This run uses the IHP SG13G2 PDK with a modified .lib file. The gates' delay, capacitance and power values were changed, so the results differ from those of the original IHP SG13G2. The other PDK files (.lef, .gds, wire RC) are unchanged.

$ cat src/rtl/riscv_mc_controller.sv
// riscv_mc_controller
// Main control FSM for the multi-cycle RV32I datapath. Each instruction is
// stepped through fetch, decode, execute, memory and writeback, and every mux
// select and write enable in the datapath is decoded from the current state.
//
// Ports:
//   clk, rst_n              rising-edge clock, synchronous active-low reset
//   op, funct3, funct7      instruction fields from the instruction register
//   zero, neg               ALU flags (result zero, result sign)
//   mem_ready               memory has completed the current access
//   pc_write, adr_src, mem_write, ir_write, result_src, alu_src_a,
//   alu_src_b, alu_control, imm_src, reg_write   datapath controls
//   illegal                 one-cycle pulse on an unsupported encoding
//   retire                  one-cycle pulse in the last state of an instruction
//   state                   current state encoding, for debug
//
// State encoding (visible on the state port):
//   0 FETCH, 1 DECODE, 2 MEMADR, 3 MEMREAD, 4 MEMWB, 5 MEMWRITE, 6 EXEC_R,
//   7 EXEC_I, 8 ALUWB, 9 BRANCH, 10 JAL, 11 JALR_ADR, 12 LUI
module riscv_mc_controller (
  input  logic       clk,
  input  logic       rst_n,
  input  logic [6:0] op,
  input  logic [2:0] funct3,
  input  logic [6:0] funct7,
  input  logic       zero,
  input  logic       neg,
  input  logic       mem_ready,
  output logic       pc_write,
  output logic       adr_src,
  output logic       mem_write,
  output logic       ir_write,
  output logic [1:0] result_src,
  output logic [1:0] alu_src_a,
  output logic [1:0] alu_src_b,
  output logic [2:0] alu_control,
  output logic [2:0] imm_src,
  output logic       reg_write,
  output logic       illegal,
  output logic       retire,
  output logic [3:0] state
);

  typedef enum logic [3:0] {
    S_FETCH    = 4'd0,
    S_DECODE   = 4'd1,
    S_MEMADR   = 4'd2,
    S_MEMREAD  = 4'd3,
    S_MEMWB    = 4'd4,
    S_MEMWRITE = 4'd5,
    S_EXEC_R   = 4'd6,
    S_EXEC_I   = 4'd7,
    S_ALUWB    = 4'd8,
    S_BRANCH   = 4'd9,
    S_JAL      = 4'd10,
    S_JALR_ADR = 4'd11,
    S_LUI      = 4'd12
  } state_t;

  localparam logic [6:0] OP_R      = 7'b0110011;
  localparam logic [6:0] OP_I      = 7'b0010011;
  localparam logic [6:0] OP_LOAD   = 7'b0000011;
  localparam logic [6:0] OP_STORE  = 7'b0100011;
  localparam logic [6:0] OP_BRANCH = 7'b1100011;
  localparam logic [6:0] OP_JAL    = 7'b1101111;
  localparam logic [6:0] OP_JALR   = 7'b1100111;
  localparam logic [6:0] OP_LUI    = 7'b0110111;

  state_t state_q, state_d;

  logic decodeIllegal;
  logic branchTaken;
  logic pcWriteRaw, memWriteRaw, irWriteRaw, regWriteRaw, illegalRaw, retireRaw;

  // Shared funct3 -> ALU operation map for register and immediate forms;
  // subtract only applies to the register form with funct7[5] set.
  function automatic logic [2:0] aluOp(input logic [2:0] f3, input logic subtract);
    case (f3)
      3'b000:  aluOp = subtract ? 3'b001 : 3'b000;
      3'b111:  aluOp = 3'b010;
      3'b110:  aluOp = 3'b011;
      3'b100:  aluOp = 3'b100;
      3'b010:  aluOp = 3'b101;
      3'b011:  aluOp = 3'b110;
      default: aluOp = 3'b000;
    endcase
  endfunction

  // Everything the datapath cannot execute is caught here, so later states
  // never see an unsupported funct3/funct7. Shifts (funct3 001/101) are not
  // implemented; memory accesses are word-only.
  always_comb begin
    decodeIllegal = 1'b1;
    case (op)
      OP_R:      decodeIllegal = !((funct7 == 7'b0000000 && funct3 != 3'b001 && funct3 != 3'b101) ||
                                   (funct7 == 7'b0100000 && funct3 == 3'b000));
      OP_I:      decodeIllegal = (funct3 == 3'b001) || (funct3 == 3'b101);
      OP_LOAD:   decodeIllegal = (funct3 != 3'b010);
      OP_STORE:  decodeIllegal = (funct3 != 3'b010);
      OP_BRANCH: decodeIllegal = funct3[1];
      OP_JAL:    decodeIllegal = 1'b0;
      OP_JALR:   decodeIllegal = (funct3 != 3'b000);
      OP_LUI:    decodeIllegal = 1'b0;
      default:   decodeIllegal = 1'b1;
    endcase
  end

  // Branch condition from the flags of rs1 - rs2 computed in BRANCH.
  always_comb begin
    branchTaken = 1'b0;
    case (funct3)
      3'b000:  branchTaken = zero;
      3'b001:  branchTaken = !zero;
      3'b100:  branchTaken = neg;
      3'b101:  branchTaken = !neg;
      default: branchTaken = 1'b0;
    endcase
  end

  // Next-state logic; FETCH, MEMREAD and MEMWRITE hold until mem_ready.
  always_comb begin
    state_d = state_q;
    case (state_q)
      S_FETCH:    if (mem_ready) state_d = S_DECODE;
      S_DECODE: begin
        if (decodeIllegal) state_d = S_FETCH;
        else begin
          case (op)
            OP_R:      state_d = S_EXEC_R;
            OP_I:      state_d = S_EXEC_I;
            OP_LOAD:   state_d = S_MEMADR;
            OP_STORE:  state_d = S_MEMADR;
            OP_BRANCH: state_d = S_BRANCH;
            OP_JAL:    state_d = S_JAL;
            OP_JALR:   state_d = S_JALR_ADR;
            OP_LUI:    state_d = S_LUI;
            default:   state_d = S_FETCH;
          endcase
        end
      end
      S_EXEC_R:   state_d = S_ALUWB;
      S_EXEC_I:   state_d = S_ALUWB;
      S_ALUWB:    state_d = S_FETCH;
      S_MEMADR:   state_d = (op == OP_STORE) ? S_MEMWRITE : S_MEMREAD;
      S_MEMREAD:  if (mem_ready) state_d = S_MEMWB;
      S_MEMWB:    state_d = S_FETCH;
      S_MEMWRITE: if (mem_ready) state_d = S_FETCH;
      S_BRANCH:   state_d = S_FETCH;
      S_JALR_ADR: state_d = S_JAL;
      S_JAL:      state_d = S_ALUWB;
      S_LUI:      state_d = S_FETCH;
      default:    state_d = S_FETCH;
    endcase
  end

  always_ff @(posedge clk) begin
    if (!rst_n) state_q <= S_FETCH;
    else        state_q <= state_d;
  end

  // Moore decode of datapath controls; only the ALU op, immediate format,
  // branch pc_write and handshake-qualified enables look at inputs.
  always_comb begin
    pcWriteRaw  = 1'b0;
    adr_src     = 1'b0;
    memWriteRaw = 1'b0;
    irWriteRaw  = 1'b0;
    result_src  = 2'b00;
    alu_src_a   = 2'b00;
    alu_src_b   = 2'b00;
    alu_control = 3'b000;
    imm_src     = 3'b000;
    regWriteRaw = 1'b0;
    illegalRaw  = 1'b0;
    retireRaw   = 1'b0;
    case (state_q)
      S_FETCH: begin
        alu_src_b  = 2'b10;
        result_src = 2'b10;
        irWriteRaw = mem_ready;
        pcWriteRaw = mem_ready;
      end
      S_DECODE: begin
        alu_src_a  = 2'b01;
        alu_src_b  = 2'b01;
        imm_src    = (op == OP_JAL) ? 3'b011 : 3'b010;
        illegalRaw = decodeIllegal;
      end
      S_EXEC_R: begin
        alu_src_a   = 2'b10;
        alu_control = aluOp(funct3, funct7[5]);
      end
      S_EXEC_I: begin
        alu_src_a   = 2'b10;
        alu_src_b   = 2'b01;
        alu_control = aluOp(funct3, 1'b0);
      end
      S_ALUWB: begin
        regWriteRaw = 1'b1;
        retireRaw   = 1'b1;
      end
      S_MEMADR: begin
        alu_src_a = 2'b10;
        alu_src_b = 2'b01;
        imm_src   = (op == OP_STORE) ? 3'b001 : 3'b000;
      end
      S_MEMREAD:  adr_src = 1'b1;
      S_MEMWB: begin
        result_src  = 2'b01;
        regWriteRaw = 1'b1;
        retireRaw   = 1'b1;
      end
      S_MEMWRITE: begin
        adr_src     = 1'b1;
        memWriteRaw = 1'b1;
        retireRaw   = mem_ready;
      end
      S_BRANCH: begin
        alu_src_a   = 2'b10;
        alu_control = 3'b001;
        pcWriteRaw  = branchTaken;
        retireRaw   = 1'b1;
      end
      S_JALR_ADR: begin
        alu_src_a = 2'b10;
        alu_src_b = 2'b01;
      end
      S_JAL: begin
        pcWriteRaw = 1'b1;
        alu_src_a  = 2'b01;
        alu_src_b  = 2'b10;
      end
      S_LUI: begin
        imm_src     = 3'b100;
        result_src  = 2'b11;
        regWriteRaw = 1'b1;
        retireRaw   = 1'b1;
      end
      default: ;
    endcase
  end

  // Enables are suppressed for the whole time reset is held, so an access
  // interrupted by reset never commits.
  assign pc_write  = pcWriteRaw  & rst_n;
  assign mem_write = memWriteRaw & rst_n;
  assign ir_write  = irWriteRaw  & rst_n;
  assign reg_write = regWriteRaw & rst_n;
  assign illegal   = illegalRaw  & rst_n;
  assign retire    = retireRaw   & rst_n;
  assign state     = state_q;

endmodule

$ cat config.mk
export PLATFORM = ihp-sg13g2
export DESIGN_NAME = riscv_mc_controller
export DESIGN_NICKNAME = d
export VERILOG_FILES = /design/src/rtl/riscv_mc_controller.sv
export SDC_FILE = /design/constraint.sdc
export NUM_CORES = 1
export LEC_CHECK = 0
export BUFFER_PORTS_ARGS = -buffer_cell sg13g2_buf_2
export CAP_MARGIN = 20
export CORE_AREA = 22 22 85 88
export CTS_CLUSTER_SIZE = 7
export DETAILED_ROUTE_END_ITERATION = 8
export DIE_AREA = 0 0 107 110
export LIB_FILES = /design/modified/sg13g2_stdcell_typ_1p20V_25C.lib
export PLACE_DENSITY = 0.75
export SYNTH_ARGS = -nofsm -noshare
export SYNTH_HDL_FRONTEND = slang
export SYNTH_SLANG_ARGS = --single-unit
$ cat constraint.sdc
create_clock -name clk -period 1.25 [get_ports clk]
set_clock_uncertainty 0.15 [all_clocks]
set_input_delay 0.25 -clock clk [delete_from_list [all_inputs] [get_ports clk]]
set_output_delay 0.25 -clock clk [all_outputs]
set_load 0.01 [all_outputs]
$ cat ihp-sg13g2_excerpts/config.mk
# Excerpt of ihp-sg13g2/config.mk
# A value set with ?= is a default, which the design's own settings replace.
export DONT_USE_CELLS += \
sg13g2_lgcp_1 \
sg13g2_sighold \
sg13g2_slgcp_1 \
sg13g2_dfrbp_2
export IO_PLACER_V ?= Metal2
export IO_PLACER_H ?= Metal3
export MIN_ROUTING_LAYER    ?= Metal2
export MAX_ROUTING_LAYER    ?= Metal5
$ cat ihp-sg13g2_excerpts/tech.lef
# Excerpt of ihp-sg13g2/lef/sg13g2_tech.lef
LAYER Metal1
  TYPE ROUTING ;
  DIRECTION HORIZONTAL ;
  PITCH 0.42 ;
  WIDTH 0.16 ;
END Metal1
LAYER Metal2
  TYPE ROUTING ;
  DIRECTION VERTICAL ;
  PITCH 0.48 ;
  WIDTH 0.20 ;
END Metal2
LAYER Metal3
  TYPE ROUTING ;
  DIRECTION HORIZONTAL ;
  PITCH 0.42 ;
  WIDTH 0.20 ;
END Metal3
LAYER Metal4
  TYPE ROUTING ;
  DIRECTION VERTICAL ;
  PITCH 0.48 ;
  WIDTH 0.20 ;
END Metal4
LAYER Metal5
  TYPE ROUTING ;
  DIRECTION HORIZONTAL ;
  PITCH 0.42 ;
  WIDTH 0.20 ;
END Metal5
# Excerpt of ihp-sg13g2/lef/sg13g2_stdcell.lef
SITE CoreSite
  CLASS CORE ;
  SIZE 0.48 BY 3.78 ;
END CoreSite
$ cat ihp-sg13g2_excerpts/setRC.tcl
# Excerpt of ihp-sg13g2/setRC.tcl
# Resistance in kohm and capacitance in pF, per um of wire. Final timing uses extracted values instead.
set_layer_rc -layer Metal2 -resistance 2.53519E-03 -capacitance 1.69121E-04
set_layer_rc -layer Metal3 -resistance 1.54329E-03 -capacitance 1.82832E-04
set_layer_rc -layer Metal4 -resistance 6.31424E-04 -capacitance 1.66454E-04
set_layer_rc -layer Metal5 -resistance 6.84051E-04 -capacitance 8.57431E-05
set_wire_rc -signal -resistance 2.07259E-03 -capacitance 1.73072E-04
set_wire_rc -clock -resistance 2.48603E-03 -capacitance 1.44812E-04
$ cat ihp-sg13g2_excerpts/modified/cells.lib
/* Modified .lib (not the original IHP SG13G2 values) */
/* An excerpt, not the whole library; the values are the modified ones that the flow read. It holds,
   for a selection of cell families, the type with the most total area after synthesis of the first
   run. It also covers part of the worst setup path after synthesis of the first run. Some of that
   path's arcs have their delay table, with only the index points near the path's slews and loads.
   The other tables are samples, cut to their first index points. Other cells, attributes and tables
   are omitted. */
/* /design/modified/sg13g2_stdcell_typ_1p20V_25C.lib (modified) */
library (sg13g2_stdcell_typ_1p20V_25C) {
  delay_model : table_lookup;
  capacitive_load_unit (1,pf);
  leakage_power_unit : "1pW";
  time_unit : "1ns";
  voltage_unit : "1V";
  nom_voltage : 1.2;
  power_lut_template (POWER_7x7ds1) {
    variable_1 : input_transition_time;
    variable_2 : total_output_net_capacitance;
  }
  lu_table_template (TIMING_DELAY_7x7ds1) {
    variable_1 : input_net_transition;
    variable_2 : total_output_net_capacitance;
  }
  power_lut_template (passive_POWER_7x1ds1) {
    variable_1 : input_transition_time;
  }
  cell (sg13g2_a21oi_1) {
    area : 9.072;
    cell_leakage_power : 131.649;
    pin (Y) {
      direction : "output";
      function : "!((A1*A2)+B1)";
      max_capacitance : 0.3;
      timing () {
        related_pin : "A2";
        timing_sense : negative_unate;
        timing_type : combinational;
        cell_rise (TIMING_DELAY_7x7ds1) {
          index_1 ("0.0186, 0.0966");
          index_2 ("0.001, 0.0234");
          values ( \
            "0.0291211, 0.098819", \
            "0.044056, 0.116408" \
          );
        }
      }
      internal_power () {
        related_pin : "B1";
        rise_power (POWER_7x7ds1) {
          index_1 ("0.0186, 0.0966");
          index_2 ("0.001, 0.0234");
          values ( \
            "0.0015213, 0.00182483", \
            "0.00148097, 0.00165601" \
          );
        }
      }
    }
    pin (A1) {
      direction : "input";
      capacitance : 0.00328517;
    }
    pin (A2) {
      direction : "input";
      capacitance : 0.00332394;
    }
    pin (B1) {
      direction : "input";
      capacitance : 0.00313734;
    }
  }
  cell (sg13g2_and2_2) {
    area : 10.8864;
    pin (X) {
      direction : "output";
      function : "(A*B)";
      max_capacitance : 0.6;
      timing () {
        related_pin : "B";
        timing_sense : positive_unate;
        timing_type : combinational;
        cell_rise (TIMING_DELAY_7x7ds1) {
          index_1 ("0.0186, 0.0966");
          index_2 ("0.001, 0.0468, 0.078");
          values ( \
            "0.0682415, 0.129732, 0.164514", \
            "0.0947889, 0.156837, 0.191662" \
          );
        }
      }
    }
    pin (A) {
      direction : "input";
      capacitance : 0.0029956;
    }
    pin (B) {
      direction : "input";
      capacitance : 0.0030128;
    }
  }
  cell (sg13g2_and4_1) {
    area : 14.5152;
    cell_leakage_power : 273.436;
    pin (X) {
      direction : "output";
      function : "(A*B*C*D)";
      max_capacitance : 0.3;
    }
    pin (A) {
      direction : "input";
      capacitance : 0.00279633;
    }
    pin (B) {
      direction : "input";
      capacitance : 0.00294503;
    }
    pin (C) {
      direction : "input";
      capacitance : 0.0029396;
    }
    pin (D) {
      direction : "input";
      capacitance : 0.002949;
    }
  }
  cell (sg13g2_buf_1) {
    area : 7.2576;
    cell_leakage_power : 154.444;
    pin (X) {
      direction : "output";
      function : "A";
      max_capacitance : 0.3;
    }
    pin (A) {
      direction : "input";
      capacitance : 0.00235393;
    }
  }
  cell (sg13g2_buf_8) {
    area : 23.5872;
    pin (X) {
      direction : "output";
      function : "A";
      max_capacitance : 2.4;
      timing () {
        related_pin : "A";
        timing_sense : positive_unate;
        timing_type : combinational;
        cell_rise (TIMING_DELAY_7x7ds1) {
          index_1 ("0.0186, 0.0966");
          index_2 ("0.001, 0.1872, 0.312");
          values ( \
            "0.0379919, 0.0875235, 0.117353", \
            "0.0637014, 0.114033, 0.143761" \
          );
        }
      }
    }
    pin (A) {
      direction : "input";
      capacitance : 0.00890841;
    }
  }
  cell (sg13g2_dfrbpq_1) {
    area : 48.9888;
    cell_leakage_power : 587.093;
    pin (Q) {
      direction : "output";
      function : "IQ";
      max_capacitance : 0.3;
      timing () {
        related_pin : "CLK";
        timing_sense : non_unate;
        timing_type : rising_edge;
        cell_rise (TIMING_DELAY_7x7ds1) {
          index_1 ("0.0186, 0.0966");
          index_2 ("0.001, 0.0234");
          values ( \
            "0.151623, 0.214909", \
            "0.188067, 0.251911" \
          );
        }
      }
    }
    pin (CLK) {
      direction : "input";
      capacitance : 0.00288047;
      internal_power () {
        rise_power (passive_POWER_7x1ds1) {
          index_1 ("0.0186, 0.0966");
          values ( \
            "0.0112677, 0.0108737" \
          );
        }
      }
    }
    pin (D) {
      direction : "input";
      capacitance : 0.0014764;
    }
    pin (RESET_B) {
      direction : "input";
      capacitance : 0.00529013;
    }
    ff (IQ,IQN) {
      clear : "RESET_B'";
      clocked_on : "CLK";
      next_state : "D";
    }
  }
  cell (sg13g2_inv_1) {
    area : 5.4432;
    cell_leakage_power : 84.4243;
    pin (Y) {
      direction : "output";
      function : "!(A)";
      max_capacitance : 0.3;
      timing () {
        related_pin : "A";
        timing_sense : negative_unate;
        timing_type : combinational;
        cell_rise (TIMING_DELAY_7x7ds1) {
          index_1 ("0.0186, 0.0966");
          index_2 ("0.001, 0.0234");
          values ( \
            "0.0108993, 0.0449954", \
            "0.0211117, 0.0675109" \
          );
        }
      }
    }
    pin (A) {
      direction : "input";
      capacitance : 0.00335492;
    }
  }
  cell (sg13g2_mux2_1) {
    area : 18.144;
    cell_leakage_power : 497.605;
    pin (X) {
      direction : "output";
      function : "(!S*A0)+(S*A1)";
      max_capacitance : 0.3;
      timing () {
        related_pin : "A0";
        timing_sense : positive_unate;
        timing_type : combinational;
        cell_rise (TIMING_DELAY_7x7ds1) {
          index_1 ("0.0186, 0.0966");
          index_2 ("0.001, 0.0234, 0.039");
          values ( \
            "0.0614324, 0.116346, 0.150862", \
            "0.0890472, 0.144219, 0.178811" \
          );
        }
      }
    }
    pin (A0) {
      direction : "input";
      capacitance : 0.00280836;
    }
    pin (A1) {
      direction : "input";
      capacitance : 0.00291346;
    }
    pin (S) {
      direction : "input";
      capacitance : 0.00510081;
    }
  }
  cell (sg13g2_nand2_1) {
    area : 7.2576;
    cell_leakage_power : 141.367;
    pin (Y) {
      direction : "output";
      function : "!(A*B)";
      max_capacitance : 0.3;
      internal_power () {
        related_pin : "B";
        rise_power (POWER_7x7ds1) {
          index_1 ("0.0186, 0.0966");
          index_2 ("0.001, 0.0234");
          values ( \
            "0.00184142, 0.0019807", \
            "0.00169741, 0.0018522" \
          );
        }
      }
    }
    pin (A) {
      direction : "input";
      capacitance : 0.00300137;
    }
    pin (B) {
      direction : "input";
      capacitance : 0.00309724;
    }
  }
  cell (sg13g2_nand4_1) {
    area : 10.8864;
    pin (Y) {
      direction : "output";
      function : "!(A*B*C*D)";
      max_capacitance : 0.3;
      timing () {
        related_pin : "D";
        timing_sense : negative_unate;
        timing_type : combinational;
        cell_fall (TIMING_DELAY_7x7ds1) {
          index_1 ("0.0186, 0.0966");
          index_2 ("0.001, 0.0234");
          values ( \
            "0.0829563, 0.26089", \
            "0.108794, 0.289985" \
          );
        }
      }
    }
    pin (A) {
      direction : "input";
      capacitance : 0.00298587;
    }
    pin (B) {
      direction : "input";
      capacitance : 0.00313075;
    }
    pin (C) {
      direction : "input";
      capacitance : 0.00315023;
    }
    pin (D) {
      direction : "input";
      capacitance : 0.00311931;
    }
  }
  cell (sg13g2_nor2_1) {
    area : 7.2576;
    cell_leakage_power : 120.239;
    pin (Y) {
      direction : "output";
      function : "!(A+B)";
      max_capacitance : 0.3;
    }
    pin (A) {
      direction : "input";
      capacitance : 0.00337515;
    }
    pin (B) {
      direction : "input";
      capacitance : 0.00324016;
    }
  }
  cell (sg13g2_nor2b_2) {
    area : 12.7008;
    pin (Y) {
      direction : "output";
      function : "!(A+!B_N)";
      max_capacitance : 0.6;
      timing () {
        related_pin : "B_N";
        timing_sense : positive_unate;
        timing_type : combinational;
        cell_rise (TIMING_DELAY_7x7ds1) {
          index_1 ("0.0186, 0.0966");
          index_2 ("0.001, 0.0468");
          values ( \
            "0.0455632, 0.12411", \
            "0.0676187, 0.146234" \
          );
        }
      }
    }
    pin (A) {
      direction : "input";
      capacitance : 0.00629553;
    }
    pin (B_N) {
      direction : "input";
      capacitance : 0.00297532;
    }
  }
  cell (sg13g2_o21ai_1) {
    area : 9.072;
    cell_leakage_power : 224.153;
    pin (Y) {
      direction : "output";
      function : "!((A1+A2)*B1)";
      max_capacitance : 0.3;
      timing () {
        related_pin : "A1";
        timing_sense : negative_unate;
        timing_type : combinational;
        cell_rise (TIMING_DELAY_7x7ds1) {
          index_1 ("0.0186, 0.0966, 0.174");
          index_2 ("0.001, 0.0234");
          values ( \
            "0.0387681, 0.129704", \
            "0.055302, 0.148499", \
            "0.0660527, 0.164584" \
          );
        }
      }
    }
    pin (A1) {
      direction : "input";
      capacitance : 0.00424815;
    }
    pin (A2) {
      direction : "input";
      capacitance : 0.00420916;
    }
    pin (B1) {
      direction : "input";
      capacitance : 0.00404413;
    }
  }
  cell (sg13g2_or3_1) {
    area : 12.7008;
    cell_leakage_power : 253.6;
    pin (X) {
      direction : "output";
      function : "(A+B+C)";
      max_capacitance : 0.3;
      timing () {
        related_pin : "A";
        timing_sense : positive_unate;
        timing_type : combinational;
        cell_rise (TIMING_DELAY_7x7ds1) {
          index_1 ("0.0186, 0.0966, 0.174");
          index_2 ("0.001, 0.0234, 0.039");
          values ( \
            "0.0619741, 0.126909, 0.168871", \
            "0.101224, 0.166538, 0.208461", \
            "0.127909, 0.194271, 0.236158" \
          );
        }
      }
    }
    pin (A) {
      direction : "input";
      capacitance : 0.00290554;
    }
    pin (B) {
      direction : "input";
      capacitance : 0.00283095;
    }
    pin (C) {
      direction : "input";
      capacitance : 0.00269145;
    }
  }
  cell (sg13g2_tiehi) {
    area : 7.2576;
    cell_leakage_power : 88.8411;
    pin (L_HI) {
      direction : "output";
      function : "1";
    }
  }
  cell (sg13g2_xor2_1) {
    area : 14.5152;
    cell_leakage_power : 229.173;
    pin (X) {
      direction : "output";
      function : "(A^B)";
      max_capacitance : 0.3;
      timing () {
        related_pin : "A";
        timing_sense : non_unate;
        timing_type : combinational;
        cell_rise (TIMING_DELAY_7x7ds1) {
          index_1 ("0.0186, 0.0966, 0.174");
          index_2 ("0.001, 0.0234");
          values ( \
            "0.0522663, 0.169694", \
            "0.0777322, 0.199153", \
            "0.0933165, 0.223951" \
          );
        }
      }
    }
    pin (A) {
      direction : "input";
      capacitance : 0.00712413;
    }
    pin (B) {
      direction : "input";
      capacitance : 0.00636816;
    }
  }
}
The following results are with the modified .lib, not the original.
# --- Cells and area after synthesis of the first run, for the excerpt's cell types ---
synth_cell_usage:
  columns: ["cell_type", "count", "area_um2"]
  rows:
  - ["dfrbpq_1", 4, 196.0]
  - ["a21oi_1", 20, 181.4]
  - ["nand2_1", 13, 94.3]
  - ["nor2_1", 10, 72.6]
  - ["o21ai_1", 8, 72.6]
  - ["nand4_1", 6, 65.3]
  - ["inv_1", 9, 49.0]
  - ["and4_1", 3, 43.5]
  - ["xor2_1", 3, 43.5]
  - ["buf_1", 4, 29.0]
  - ["buf_8", 1, 23.6]
  - ["mux2_1", 1, 18.1]
  - ["nor2b_2", 1, 12.7]
  - ["or3_1", 1, 12.7]
  - ["and2_2", 1, 10.9]
  - ["tiehi", 1, 7.3]
  - ["other types (15)", 48, 498.9]
  - ["all cells", 134, 1431.5]

# --- Cell delays on the worst setup path before layout of the first run ---
# OpenSTA, ideal clock, no wires.
synth_path_start:
  path_type: "reg-to-output"
  launch_clk_at_ns: 0.0000
synth_arcs:
  columns: ["cell_type", "arc", "edge_in_out", "input_transition_ns", "fanout", "output_load_pF", "cell_delay_ns"]
  rows:
  - ["dfrbpq_1", "CLK to Q", "rise to rise", 0.0000, 2, 0.0191, 0.1938]
  - ["buf_8", "A to X", "rise to rise", 0.0839, 7, 0.0252, 0.0660]
  - ["nor2b_2", "B_N to Y", "rise to rise", 0.0197, 4, 0.0139, 0.0680]
  - ["and2_2", "B to X", "rise to rise", 0.0505, 5, 0.0222, 0.1077]
  - ["and3_2", "C to X", "rise to rise", 0.0499, 4, 0.0127, 0.1263]
  - ["nand4_1", "D to Y", "rise to fall", 0.0415, 1, 0.0033, 0.1087]
  - ["a21oi_1", "A2 to Y", "fall to rise", 0.0756, 1, 0.0100, 0.0688]
synth_path_end:
  arrival_ns: 0.7394
  required_ns: 0.8500
  slack_ns: 0.1106

The following results are with the modified .lib, not the original.
==> results.rst, run 1 <==
.. list-table::
   :header-rows: 1

   * - Metric
     - Value
   * - Wire length per cell after detailed routing
     - 21.9 um
   * - Clock tree from TritonCTS
     - built
   * - Global-route wire length before repair
     - 6620 um
   * - Area grow syn2layout
     - 35.2%
   * - Number of max-capacitance violations reported
     - 0
   * - Mapped cell area
     - 1430 sq um
   * - CP endpoint kind
     - output pin
   * - Count of vias placed by the detailed router
     - 1115
   * - CP delay by family, top
     - simple AND/OR/NAND/NOR gates
   * - Pwr/cell area
     - 544 nW/um^2
   * - Initial standard-cell utilization of the core
     - 35.4%
   * - Portion of the clock cycle consumed by the worst path in the final layout
     - 97.3%
   * - Top post-synthesis cells by area
     - dfrbpq_1, a21oi_1, nand2_1
   * - Setup slack at placement
     - 0.0592 ns
   * - Max Fclk
     - 822 MHz
   * - Global router's overall resource usage
     - 5.02%
   * - Number of antenna violations at the first check in global routing
     - 0
   * - Number of max-fanout violations in the final report
     - 0
   * - Largest net degree at the start of global routing
     - 9
   * - Portion of total power attributed to combinational logic
     - 70.6%
   * - Worst-case vdd ir drop
     - 6.97 mV
   * - Top post-synthesis cells by count
     - a21oi_1, nand2_1, nor2_1, inv_1, o21ai_1
   * - I/O pin total
     - 45
   * - Synthesized flop and latch total
     - 4
   * - Library cell used as clock root buffer
     - buf_2
   * - Switching share of total power
     - 49.7%
   * - Layout Cells excl Fill
     - 195
   * - Number of instances in the synthesized netlist
     - 134
   * - Post-Route WL
     - 4260 um
   * - Latest clock arrival within the worst-skew pair
     - 0.09 ns
   * - Sinks on Clock Net
     - 4
   * - Type of the setup path with the least slack
     - flop to output pin
   * - Core footprint
     - 4040 sq um
   * - Fraction of final layout cells sized beyond drive strength 1
     - 25.6%
   * - Data required time of the critical path
     - 0.85 ns
   * - Vias/cell
     - 5.72
   * - Multi-input combinational cell area
     - 1110 sq um
   * - Maximum fanout count along the critical path
     - 4
   * - Internal power
     - 530 uW
   * - RSZ-0062 raised after global routing
     - yes
   * - Fraction of synthesized cell area taken by the top area cell type
     - 13.7%
   * - Signal arrival time at the worst endpoint
     - 0.82 ns
   * - Count of buffering cells on the critical path with inverters included
     - 1
   * - Proportion of power drawn by the clock network
     - 6.3%
   * - Status
     - complete, no violations
   * - Horizontal die dimension
     - 107 um
   * - Max reg flops
     - 4
   * - Count of input and output buffers
     - 44
   * - Grt total ovfl
     - 0
   * - Placement row count
     - 17
   * - Hold Path Class
     - primary input to flop
   * - Worst hold-check slack
     - 0.154 ns
   * - Finished Cell Area
     - 1940 sq um
   * - Count of distinct cell types in the synthesized netlist
     - 31
   * - Number of design-rule violations left by the first detailed-router iteration
     - 69
   * - Seq/Total Area, Yosys
     - 13.7%
   * - Die Footprint
     - 11800 sq um
   * - Cell Chain, Critical Path
     - nor2_1, and2_2, and3_2, nand4_1, a21oi_1, buf_2
   * - Average footprint of a synthesized cell
     - 10.7 sq um
   * - Part of the power in registers
     - 23.2%
   * - Final setup slack of the worst path
     - 0.0334 ns
   * - Setup-failing EPs final
     - 0
   * - Time the final worst path needs with I/O delays and setup
     - 1.22 ns
   * - CP max stage delay
     - 0.19 ns
   * - Final core utilization
     - 47.9%
   * - Synth Flop Type
     - dfrbpq_1
   * - CTS H-Tree Depth
     - 1
   * - Drt drc
     - 0
   * - Cell total after placement
     - 190
   * - Final Slew Violations
     - 0
   * - Count of TritonRoute iterations in the first routing pass
     - 4
   * - Clock edge transition at the registers on the reported setup and hold paths
     - 0.02 ns
   * - Post-cts resize count
     - 0
   * - Worst-margin pin slew
     - 0.129 ns
   * - Number of warnings issued by yosys
     - 1
   * - Antenna-violating nets left
     - 0
   * - Kind of start point of the critical path
     - flop
   * - Final Wtd Congestion
     - 0.554
   * - Fill count
     - 288
   * - Slowest CP cell
     - dfrbpq_1
   * - Nets@finish
     - 219
   * - Height of the die
     - 110 um
   * - Sw power
     - 524 uW
   * - Max clock buf depth
     - 2
   * - Via count of the first global-routing pass
     - 1116
   * - Pleak
     - 0.202 uW
   * - Headroom to the max-slew limit
     - 94.8%
   * - Number of tap instances
     - 0
   * - Number of hold-slack violations in the final timing report
     - 0
   * - Most frequent cell after synthesis
     - a21oi_1
   * - Post-detailed-placement half-perimeter wirelength
     - 3670 um
   * - Dpl cell area
     - 1890 sq um
   * - Register area
     - 196 sq um
   * - Ant. Diodes
     - 0
   * - Clock buffers created by TritonCTS
     - 3
   * - Leading area contributor after synthesis
     - dfrbpq_1
worst reg2reg max path, stage by stage, from the launching register on:
cell and delay [ns]:
dfrbpq_1 0.19, buf_1 0.10, buf_1 0.10, nor2_1 0.05, nand3_1 0.12, nand2_1 0.12, a21oi_1 0.03, a221oi_1 0.08
cells in the final DEF, fill, tap and decap left out, types with 2 or more instances in the layout:
cell	count
buf_2	47
a21oi_1	20
buf_1	17
nand2_1	13
nor2_1	10
inv_1	9
o21ai_1	8
nor3_1	7
nand2b_1	7
nor2b_1	6
nand4_1	6
nand3_1	5
a21o_1	4
nor4_1	4
and2_1	4
dfrbpq_1	4
tiehi	4
xor2_1	3
nand3b_1	3
and4_1	3
a221oi_1	2
logic make-up (layout without fill, tap and decap cells):
family,count (synthesis),count (layout),synth area share [%]
and+or+nand+nor,74,74,48.3
AOI/OAI and AO/OA,35,35,24.1
buffers and inverters,15,73,8.11
muxes,1,1,1.27
xor gates and xnor gates,4,4,4.06
other,1,4,0.507
DFF,4,4,13.7
power by group through the flow:
stage	Combinational, uW	Sequential, uW	Clock, uW
2_1_floorplan	450	263	0
3_3_place_gp	724	244	0
3_5_place_dp	738	246	0
4_1_cts	749	245	69.1
5_1_grt	841	246	79.0
6_report	743	244	66.0
worst paths after layout:
| path | from | to | slack [ns] | cells after the start |
|---|---|---|---|---|
| setup / recovery | state[3] | imm_src[0] | 0.03 | 6 |
| hold / removal | rst_n | state[3] | 0.15 | 3 |
| setup reg to reg | state[3] | state[2] | 0.20 | 7 |
| hold reg to reg | state[2] | state[2] | 0.26 | 3 |
repair_timing:
item	4_1_cts	5_1_grt
setup endpoints to repair	1	4
pin swaps	1	0
hold buffers	0	0
hold endpoints to repair	0	0
setup buffers	1	1
through the flow:
step	TNS [ns]	total power, uW
finish	0	1050
floorplan	0	714
CTS	0	1060
global route	-0.0451	1170
detailed placement	0	984
global placement	0	968
layer usage:
metal / wire [um] / GRT usage [%] / vias up
Metal2: 2010 / 11.9 / 481
Metal5: 0 / 0 / -
Metal4: 180 / 0 / 0
Metal1: - / - / 596
Metal3: 2080 / 8.54 / 38
area by class of cell:
| class | count | share of cell area, % |
|---|---|---|
| inverters | 9 | 2.53 |
| multi-input cells | 114 | 57.5 |
| flip-flops and latches | 4 | 10.1 |
| clock buffers | 3 | 1.41 |
| tie cells | 4 | 1.50 |
| repair buffers | 61 | 27.0 |
Note: power is estimated with default switching activity, not from simulation.
==> run 2, diff against run 1 <==
--- a/config.mk
+++ b/config.mk
@@ -7,12 +7,17 @@
 export LEC_CHECK = 0
 export BUFFER_PORTS_ARGS = -buffer_cell sg13g2_buf_2
 export CAP_MARGIN = 20
-export CORE_AREA = 22 22 85 88
+export CELL_PAD_IN_SITES_DETAIL_PLACEMENT = 1
+export CELL_PAD_IN_SITES_GLOBAL_PLACEMENT = 1
+export CORE_ASPECT_RATIO = 1.1
+export CORE_MARGIN = 22
+export CORE_UTILIZATION = 33
 export CTS_CLUSTER_SIZE = 7
 export DETAILED_ROUTE_END_ITERATION = 8
-export DIE_AREA = 0 0 107 110
+export GPL_ROUTABILITY_DRIVEN = 0
+export GPL_TIMING_DRIVEN = 0
 export LIB_FILES = /design/modified/sg13g2_stdcell_typ_1p20V_25C.lib
-export PLACE_DENSITY = 0.75
+export PLACE_DENSITY = 0.91
 export SYNTH_ARGS = -nofsm -noshare
 export SYNTH_HDL_FRONTEND = slang
 export SYNTH_SLANG_ARGS = --single-unit
The following results are with the modified .lib, not the original.
==> results.rst, run 2 (synthesis results as in run 1) <==
.. list-table::
   :header-rows: 1

   * - Metric
     - Value
   * - Status
     - complete, no violations
   * - Max reg flops
     - 4 (unchanged)
   * - Max clock buf depth
     - 2 (unchanged)
   * - Time the final worst path needs with I/O delays and setup
     - 1.21 ns (-0.00675 ns)
   * - I/O pin total
     - 45 (unchanged)
   * - Global-route track usage on Metal3
     - 7.81% (-0.73 points)
   * - Count of TritonRoute iterations in the first routing pass
     - 4 (unchanged)
   * - Most congested layer reported by global routing
     - Metal2
   * - Nets@finish
     - 217 (-0.91%)
   * - Clock buffers created by TritonCTS
     - 3 (unchanged)
   * - Core footprint
     - 4250 sq um (+5.1%)
   * - Metal2 GRT Util
     - 14.8% (+2.9 points)
   * - Final setup TNS
     - 0 ns (unchanged)
   * - Latest clock arrival within the worst-skew pair
     - 0.09 ns (about the same)
   * - Worst-case vdd ir drop
     - 4.81 mV (-31%)
   * - Data required time of the critical path
     - 0.85 ns (about the same)
   * - CP endpoint kind
     - output pin
   * - Grt total ovfl
     - 0 (unchanged)
   * - Finished Cell Area
     - 2010 sq um (+3.7%)
   * - Portion of total power attributed to combinational logic
     - 70.4% (-0.2 points)
   * - Dpl cell area
     - 1880 sq um (-0.67%)
   * - Number of hold-slack violations in the final timing report
     - 0 (unchanged)
   * - Pwr/cell area
     - 558 nW/um^2 (+2.6%)
   * - Fraction of final layout cells sized beyond drive strength 1
     - 33.2% (+7.5 points)
   * - Final Slew Violations
     - 0 (unchanged)
   * - Post-detailed-placement half-perimeter wirelength
     - 3990 um (+8.7%)
   * - Antenna-violating nets left
     - 0 (unchanged)
   * - Sinks on Clock Net
     - 4 (unchanged)
   * - Kind of start point of the critical path
     - primary input
   * - Clock tree from TritonCTS
     - built
   * - Number of antenna violations at the first check in global routing
     - 0 (unchanged)
   * - Pleak
     - 0.194 uW (-3.9%)
   * - Headroom to the max-slew limit
     - 95.0% (+0.17 points)
   * - RSZ-0062 raised after global routing
     - yes
   * - Setup-failing EPs final
     - 0 (unchanged)
   * - Type of the setup path with the least slack
     - primary input to output pin
   * - Part of the power in registers
     - 23.7% (+0.5 points)
   * - Count of input and output buffers
     - 44 (unchanged)
   * - Horizontal die dimension
     - 107 um (-0.19%)
   * - Internal power
     - 571 uW (+7.7%)
   * - Global-route wire length before repair
     - 7260 um (+9.7%)
   * - Layout Cells excl Fill
     - 193 (-1.0%)
   * - Switching share of total power
     - 49.0% (-0.66 points)
   * - Portion of the clock cycle consumed by the worst path in the final layout
     - 96.8% (-0.54 points)
   * - Proportion of power drawn by the clock network
     - 5.8% (-0.5 points)
   * - Fill count
     - 346 (+20%)
   * - Signal arrival time at the worst endpoint
     - 0.81 ns (about the same)
   * - Global router's overall resource usage
     - 5.42% (+0.40 points)
   * - Number of design-rule violations left by the first detailed-router iteration
     - 79 (+14%)
   * - Ant. Diodes
     - 0 (unchanged)
   * - Most common library cell in the layout ignoring fill and taps
     - buf_2
   * - Library cell used as clock root buffer
     - buf_2
   * - Commonest cells after routing, fill and taps aside
     - buf_2, a21oi_1, nand2_1
   * - Via count of the first global-routing pass
     - 1179 (+5.6%)
   * - Wire length per cell after detailed routing
     - 25.1 um (+15%)
   * - Largest net degree at the start of global routing
     - 9 (unchanged)
   * - Count of vias placed by the detailed router
     - 1131 (+1.4%)
   * - Hold Path Class
     - primary input to flop
   * - Worst-margin pin slew
     - 0.125 ns (-0.00432 ns)
   * - CTS H-Tree Depth
     - 1 (unchanged)
   * - Max Fclk
     - 827 MHz (+0.56%)
   * - Number of max-capacitance violations reported
     - 0 (unchanged)
   * - Height of the die
     - 113 um (+2.8%)
   * - Placement row count
     - 18 (+1)
   * - Sw power
     - 549 uW (+4.9%)
   * - Die Footprint
     - 12100 sq um (+2.6%)
   * - Tot Pwr
     - 1120 uW (+6.3%)
   * - Worst hold-check slack
     - 0.169 ns (+0.0148 ns)
   * - Initial standard-cell utilization of the core
     - 33.7% (-1.7 points)
   * - Global-route track usage on Metal4
     - 0% (unchanged)
   * - Drt drc
     - 0 (unchanged)
   * - Number of tap instances
     - 0 (unchanged)
   * - Area grow syn2layout
     - 40.2%
   * - Number of max-fanout violations in the final report
     - 0 (unchanged)
   * - Maximum fanout count along the critical path
     - 6 (+2)
   * - Vias/cell
     - 5.86 (+2.5%)
   * - Clock edge transition at the registers on the reported setup and hold paths
     - 0.02 ns (about the same)
   * - Post-Route WL
     - 4850 um (+14%)
   * - Cell total after placement
     - 185 (-2.6%)
-- run 2: cell types whose count changed in the layout (fill, tap and decap cells not counted), sizes merged --
cell  before  now
buf       64   62
-- run 2: final timing paths --
kind	from	to	slack, ns	cells after the start
min reg2reg	state[0]	state[0]	0.21	3
min	rst_n	state[1]	0.17	3
max reg2reg	state[0]	state[2]	0.22	7
max	funct3[2]	pc_write	0.04	7
-- run 2: metrics by stage --
stage,worst slack (ns),utilization (%)
2_1_floorplan,0.111,-
3_3_place_gp,0.0146,43.6
3_5_place_dp,0.0241,44.3
4_1_cts,0.00384,45.2
5_1_grt,-0.00707,47.3
6_report,0.0402,47.3
-- run 2: worst max-delay path, cell delays in order --
cell and delay, ns:
buf_8 0.04, mux2_1 0.11, xor2_1 0.09, nand4_1 0.15, a21o_1 0.08, a21oi_2 0.03
buf_2 0.05
-- run 2: power groups by stage --
stage / sequential, uW / combinational (uW) / clock (uW)
after floorplan: 263 / 450 / 0
after global placement: 259 / 712 / 0
after detailed placement: 259 / 752 / 0
after CTS: 261 / 763 / 66.6
after global routing: 271 / 880 / 71.0
final: 266 / 789 / 65.5
-- run 2: layer usage --
metal / vias up / share of wire (%) / wire length [um]
Metal1: 592 / - / -
Metal2: 528 / 57 / 2780
Metal3: 11 / 42 / 2030
Metal4: 0 / 0.87 / 42
Metal5: - / 0 / 0
-- run 2: area by class of cell --
type | instances | area, sq um | share of cell area (%)
sequential | 4 | 201 | 10.0
timing repair buffer | 53 | 484 | 24.1
buffer | 6 | 67.1 | 3.35
clock buffer | 3 | 27.2 | 1.36
multi-input combinational | 114 | 1150 | 57.2
tie | 4 | 29.0 | 1.45
inverter | 9 | 49.0 | 2.44
-- run 2: timing repair --
item / CTS / global route
hold buffers: 0 / 0
setup buffers: 1 / 4
endpoints found under the setup margin: 2 / 7
gates resized for setup: 1 / 13
pin swaps: 1 / 3
hold endpoints to repair: 0 / 0
==> run 3, diff against run 2 <==
--- a/config.mk
+++ b/config.mk
@@ -5,6 +5,7 @@
 export SDC_FILE = /design/constraint.sdc
 export NUM_CORES = 1
 export LEC_CHECK = 0
+export ABC_AREA = 1
 export BUFFER_PORTS_ARGS = -buffer_cell sg13g2_buf_2
 export CAP_MARGIN = 20
 export CELL_PAD_IN_SITES_DETAIL_PLACEMENT = 1
@@ -17,7 +18,7 @@
 export GPL_ROUTABILITY_DRIVEN = 0
 export GPL_TIMING_DRIVEN = 0
 export LIB_FILES = /design/modified/sg13g2_stdcell_typ_1p20V_25C.lib
-export PLACE_DENSITY = 0.91
+export PLACE_DENSITY = 0.92
 export SYNTH_ARGS = -nofsm -noshare
 export SYNTH_HDL_FRONTEND = slang
 export SYNTH_SLANG_ARGS = --single-unit
The following results are with the modified .lib, not the original.
==> results.rst, run 3 <==
.. list-table::
   :header-rows: 1

   * - Metric
     - Value
   * - Average footprint of a synthesized cell
     - 9.30 sq um (-13%)
   * - Grt total ovfl
     - 0 (unchanged)
   * - Max clock buf depth
     - 2 (unchanged)
   * - CTS H-Tree Depth
     - 1 (unchanged)
   * - Setup fix buffers added after clock tree synthesis
     - 0 (-1)
   * - Placement row count
     - 18 (unchanged)
   * - Status
     - complete, no violations
   * - Number of warnings issued by yosys
     - 1 (unchanged)
   * - Global-route wire length before repair
     - 6910 um (-4.8%)
   * - Largest net degree at the start of global routing
     - 8 (-1)
   * - Start point of the worst min-delay path
     - rst_n
   * - Sinks on Clock Net
     - 4 (unchanged)
   * - Fill count
     - 389 (+12%)
   * - Ant. Diodes
     - 0 (unchanged)
   * - Antenna-violating nets left
     - 0 (unchanged)
   * - Via count of the first global-routing pass
     - 1107 (-6.1%)
   * - Wire length on Metal3
     - 1640 um (-19%)
   * - Clock edge transition at the registers on the reported setup and hold paths
     - 0.02 ns (about the same)
   * - Number of hold-slack violations in the final timing report
     - 0 (unchanged)
   * - Commonest cells after routing, fill and taps aside
     - inv_1, buf_2, nor2_1
   * - Global router's overall resource usage
     - 4.89% (-0.53 points)
   * - Kind of start point of the critical path
     - flop
   * - Post-Route WL
     - 4340 um (-11%)
   * - Headroom to the max-slew limit
     - 94.1% (-0.92 points)
   * - Final Slew Violations
     - 0 (unchanged)
   * - Drt drc
     - 0 (unchanged)
   * - Data required time of the critical path
     - 0.85 ns (about the same)
   * - Vias/cell
     - 5.01 (-15%)
   * - Number of instances in the synthesized netlist
     - 162 (+21%)
   * - Highest routed metal layer
     - Metal4
   * - Post-cts resize count
     - 0 (-1)
   * - Metal2 Wirelength
     - 2680 um (-3.5%)
   * - Synth Flop Type
     - dfrbpq_1
   * - Clock tree from TritonCTS
     - built
   * - Number of antenna violations at the first check in global routing
     - 0 (unchanged)
   * - Worst R2R Path Depth
     - 8 (+1)
   * - Seq/Total Area, Yosys
     - 13.0% (-0.68 points)
   * - Core footprint
     - 4380 sq um (+3.1%)
   * - Max reg flops
     - 4 (unchanged)
   * - RSZ-0062 raised after global routing
     - no
   * - Fraction of final layout cells sized beyond drive strength 1
     - 34.0% (+0.80 points)
   * - Max Fclk
     - 879 MHz (+6.3%)
   * - Count of input and output buffers
     - 44 (unchanged)
   * - Die Footprint
     - 12500 sq um (+3.1%)
   * - Count of vias placed by the detailed router
     - 1062 (-6.1%)
   * - Mapped cell area
     - 1510 sq um (+5.2%)
   * - Library cell used as clock root buffer
     - buf_2
   * - Signal arrival time at the worst endpoint
     - 0.74 ns (-0.07 ns)
   * - Worst-margin pin slew
     - 0.148 ns (+0.0231 ns)
   * - Launch point of the critical path
     - state[2]
   * - Worst hold path cell count
     - 2 (-1)
   * - Metal4 wire len
     - 16 um (-62%)
   * - Wire length per cell after detailed routing
     - 20.5 um (-19%)
   * - Number of max-capacitance violations reported
     - 0 (unchanged)
   * - CP delay by family, top
     - simple AND/OR/NAND/NOR gates
   * - Area grow syn2layout
     - 29.8%
   * - Depth of the critical timing path with buffers and inverters included
     - 9 (+2)
   * - Final setup TNS
     - 0 ns (unchanged)
   * - Number of design-rule violations left by the first detailed-router iteration
     - 38 (-52%)
   * - Count of distinct cell types in the synthesized netlist
     - 20 (-35%)
   * - Post-detailed-placement half-perimeter wirelength
     - 3790 um (-5.0%)
   * - Count of TritonRoute iterations in the first routing pass
     - 4 (unchanged)
   * - Setup-failing EPs final
     - 0 (unchanged)
   * - Nets@finish
     - 236 (+8.8%)
   * - Fraction of synthesized cell area taken by the top area cell type
     - 17.0% (+3.3 points)
   * - Clock buffers created by TritonCTS
     - 3 (unchanged)
   * - Cell Chain, Critical Path
     - inv_1, nor2_1, inv_1, nor2_1, inv_1, nor3_1, a21oi_1, nand2_1, buf_2
   * - CP most frequent cell
     - inv_1
   * - Hold-fix buffer count after cts
     - 0 (unchanged)
   * - Maximum fanout count along the critical path
     - 6 (unchanged)
   * - Count of buffering cells on the critical path with inverters included
     - 4 (+2)
   * - Height of the die
     - 115 um (+1.6%)
   * - CP max stage delay
     - 0.21 ns (+0.06 ns)
   * - Portion of the clock cycle consumed by the worst path in the final layout
     - 91.1% (-5.7 points)
   * - Number of tap instances
     - 0 (unchanged)
   * - Latest clock arrival within the worst-skew pair
     - 0.09 ns (about the same)
   * - Initial standard-cell utilization of the core
     - 34.4% (+0.69 points)
   * - Top post-synthesis cells by count
     - inv_1, nor2_1, nor3_1, a21oi_1, nor3_2
   * - Synthesized flop and latch total
     - 4 (unchanged)
   * - Pleak
     - 0.198 uW (+2.1%)
   * - CP endpoint kind
     - output pin
   * - Hold Path Class
     - primary input to flop
   * - Start of the worst register-to-register path
     - state[0]
   * - Number of max-fanout violations in the final report
     - 0 (unchanged)
   * - Worst-case vdd ir drop
     - 4.05 mV (-16%)
   * - Tot Pwr
     - 797 uW (-29%)
   * - Top post-synthesis cells by area
     - inv_1, nor2_1, dfrbpq_1
   * - I/O pin total
     - 45 (unchanged)
   * - Type of the setup path with the least slack
     - flop to output pin
   * - Leading area contributor after synthesis
     - inv_1
   * - Slowest CP cell
     - dfrbpq_1
   * - Horizontal die dimension
     - 108 um (+1.5%)
   * - Pwr/cell area
     - 408 nW/um^2 (-27%)
   * - Most frequent cell after synthesis
     - inv_1
   * - Time the final worst path needs with I/O delays and setup
     - 1.14 ns (-0.0716 ns)
[run 3: changes by cell type in the layout (fill, tap and decap cells not counted), sizes merged, moves of 4 or more]
| cell | before | now |
|---|---|---|
| nand3 | 5 | 1 |
| a21o | 4 | 0 |
| nand2b | 7 | 2 |
| nor2 | 10 | 36 |
| nand2 | 13 | 5 |
| buf | 62 | 47 |
| nand4 | 6 | 0 |
| nor3 | 7 | 26 |
| and2 | 5 | 0 |
| o21ai | 8 | 2 |
| inv | 9 | 51 |
[run 3: kinds of logic (layout without fill, tap and decap cells)]
group | count (synthesis) | count (layout) | share of synthesized area [%]
and+or+nand+nor | 81 | 81 | 50.7
other | 1 | 4 | 0.482
buffers and inverters | 51 | 98 | 18.9
AOI/OAI and AO/OA | 25 | 25 | 16.9
DFF | 4 | 4 | 13.0
[run 3: area by class of cell]
type	count	area, sq um	share of cell area, %
multi-input combinational	106	1020	52.1
timing repair buffer	44	399	20.4
inverter	51	285	14.6
sequential	4	196	10.0
tie	4	29.0	1.49
clock buffer	3	27.2	1.39
[run 3: stage by stage]
stage	util, %	setup slack, ns	area, sq um	cells	hold slack [ns]
6_report	44.7	0.112	1950	212	0.141
5_1_grt	44.7	0.0449	1950	212	0.144
2_1_floorplan	-	0.265	1530	165	0.164
3_3_place_gp	44.0	0.123	1930	209	0.187
4_1_cts	44.7	0.102	1950	212	0.141
3_5_place_dp	44.0	0.117	1930	209	0.193
[run 3: routing by layer]
| metal | track usage, % | up-vias |
|---|---|---|
| Metal1 | - | 595 |
| Metal5 | 0 | - |
| Metal2 | 14.7 | 462 |
| Metal4 | 0 | 0 |
| Metal3 | 6.33 | 5 |
[run 3: final timing paths]
check,slack [ns],endpoint
setup / recovery,0.11,alu_control[0]
hold / removal,0.14,state[3]
setup reg to reg,0.35,state[3]
hold reg to reg,0.20,state[2]
[run 3: power by group]
part / internal [uW] / switching (uW) / total, uW
clock: 34.7 / 33.8 / 68.7
combinational: 156 / 330 / 486
sequential: 217 / 26.1 / 243
total: 408 / 389 / 797
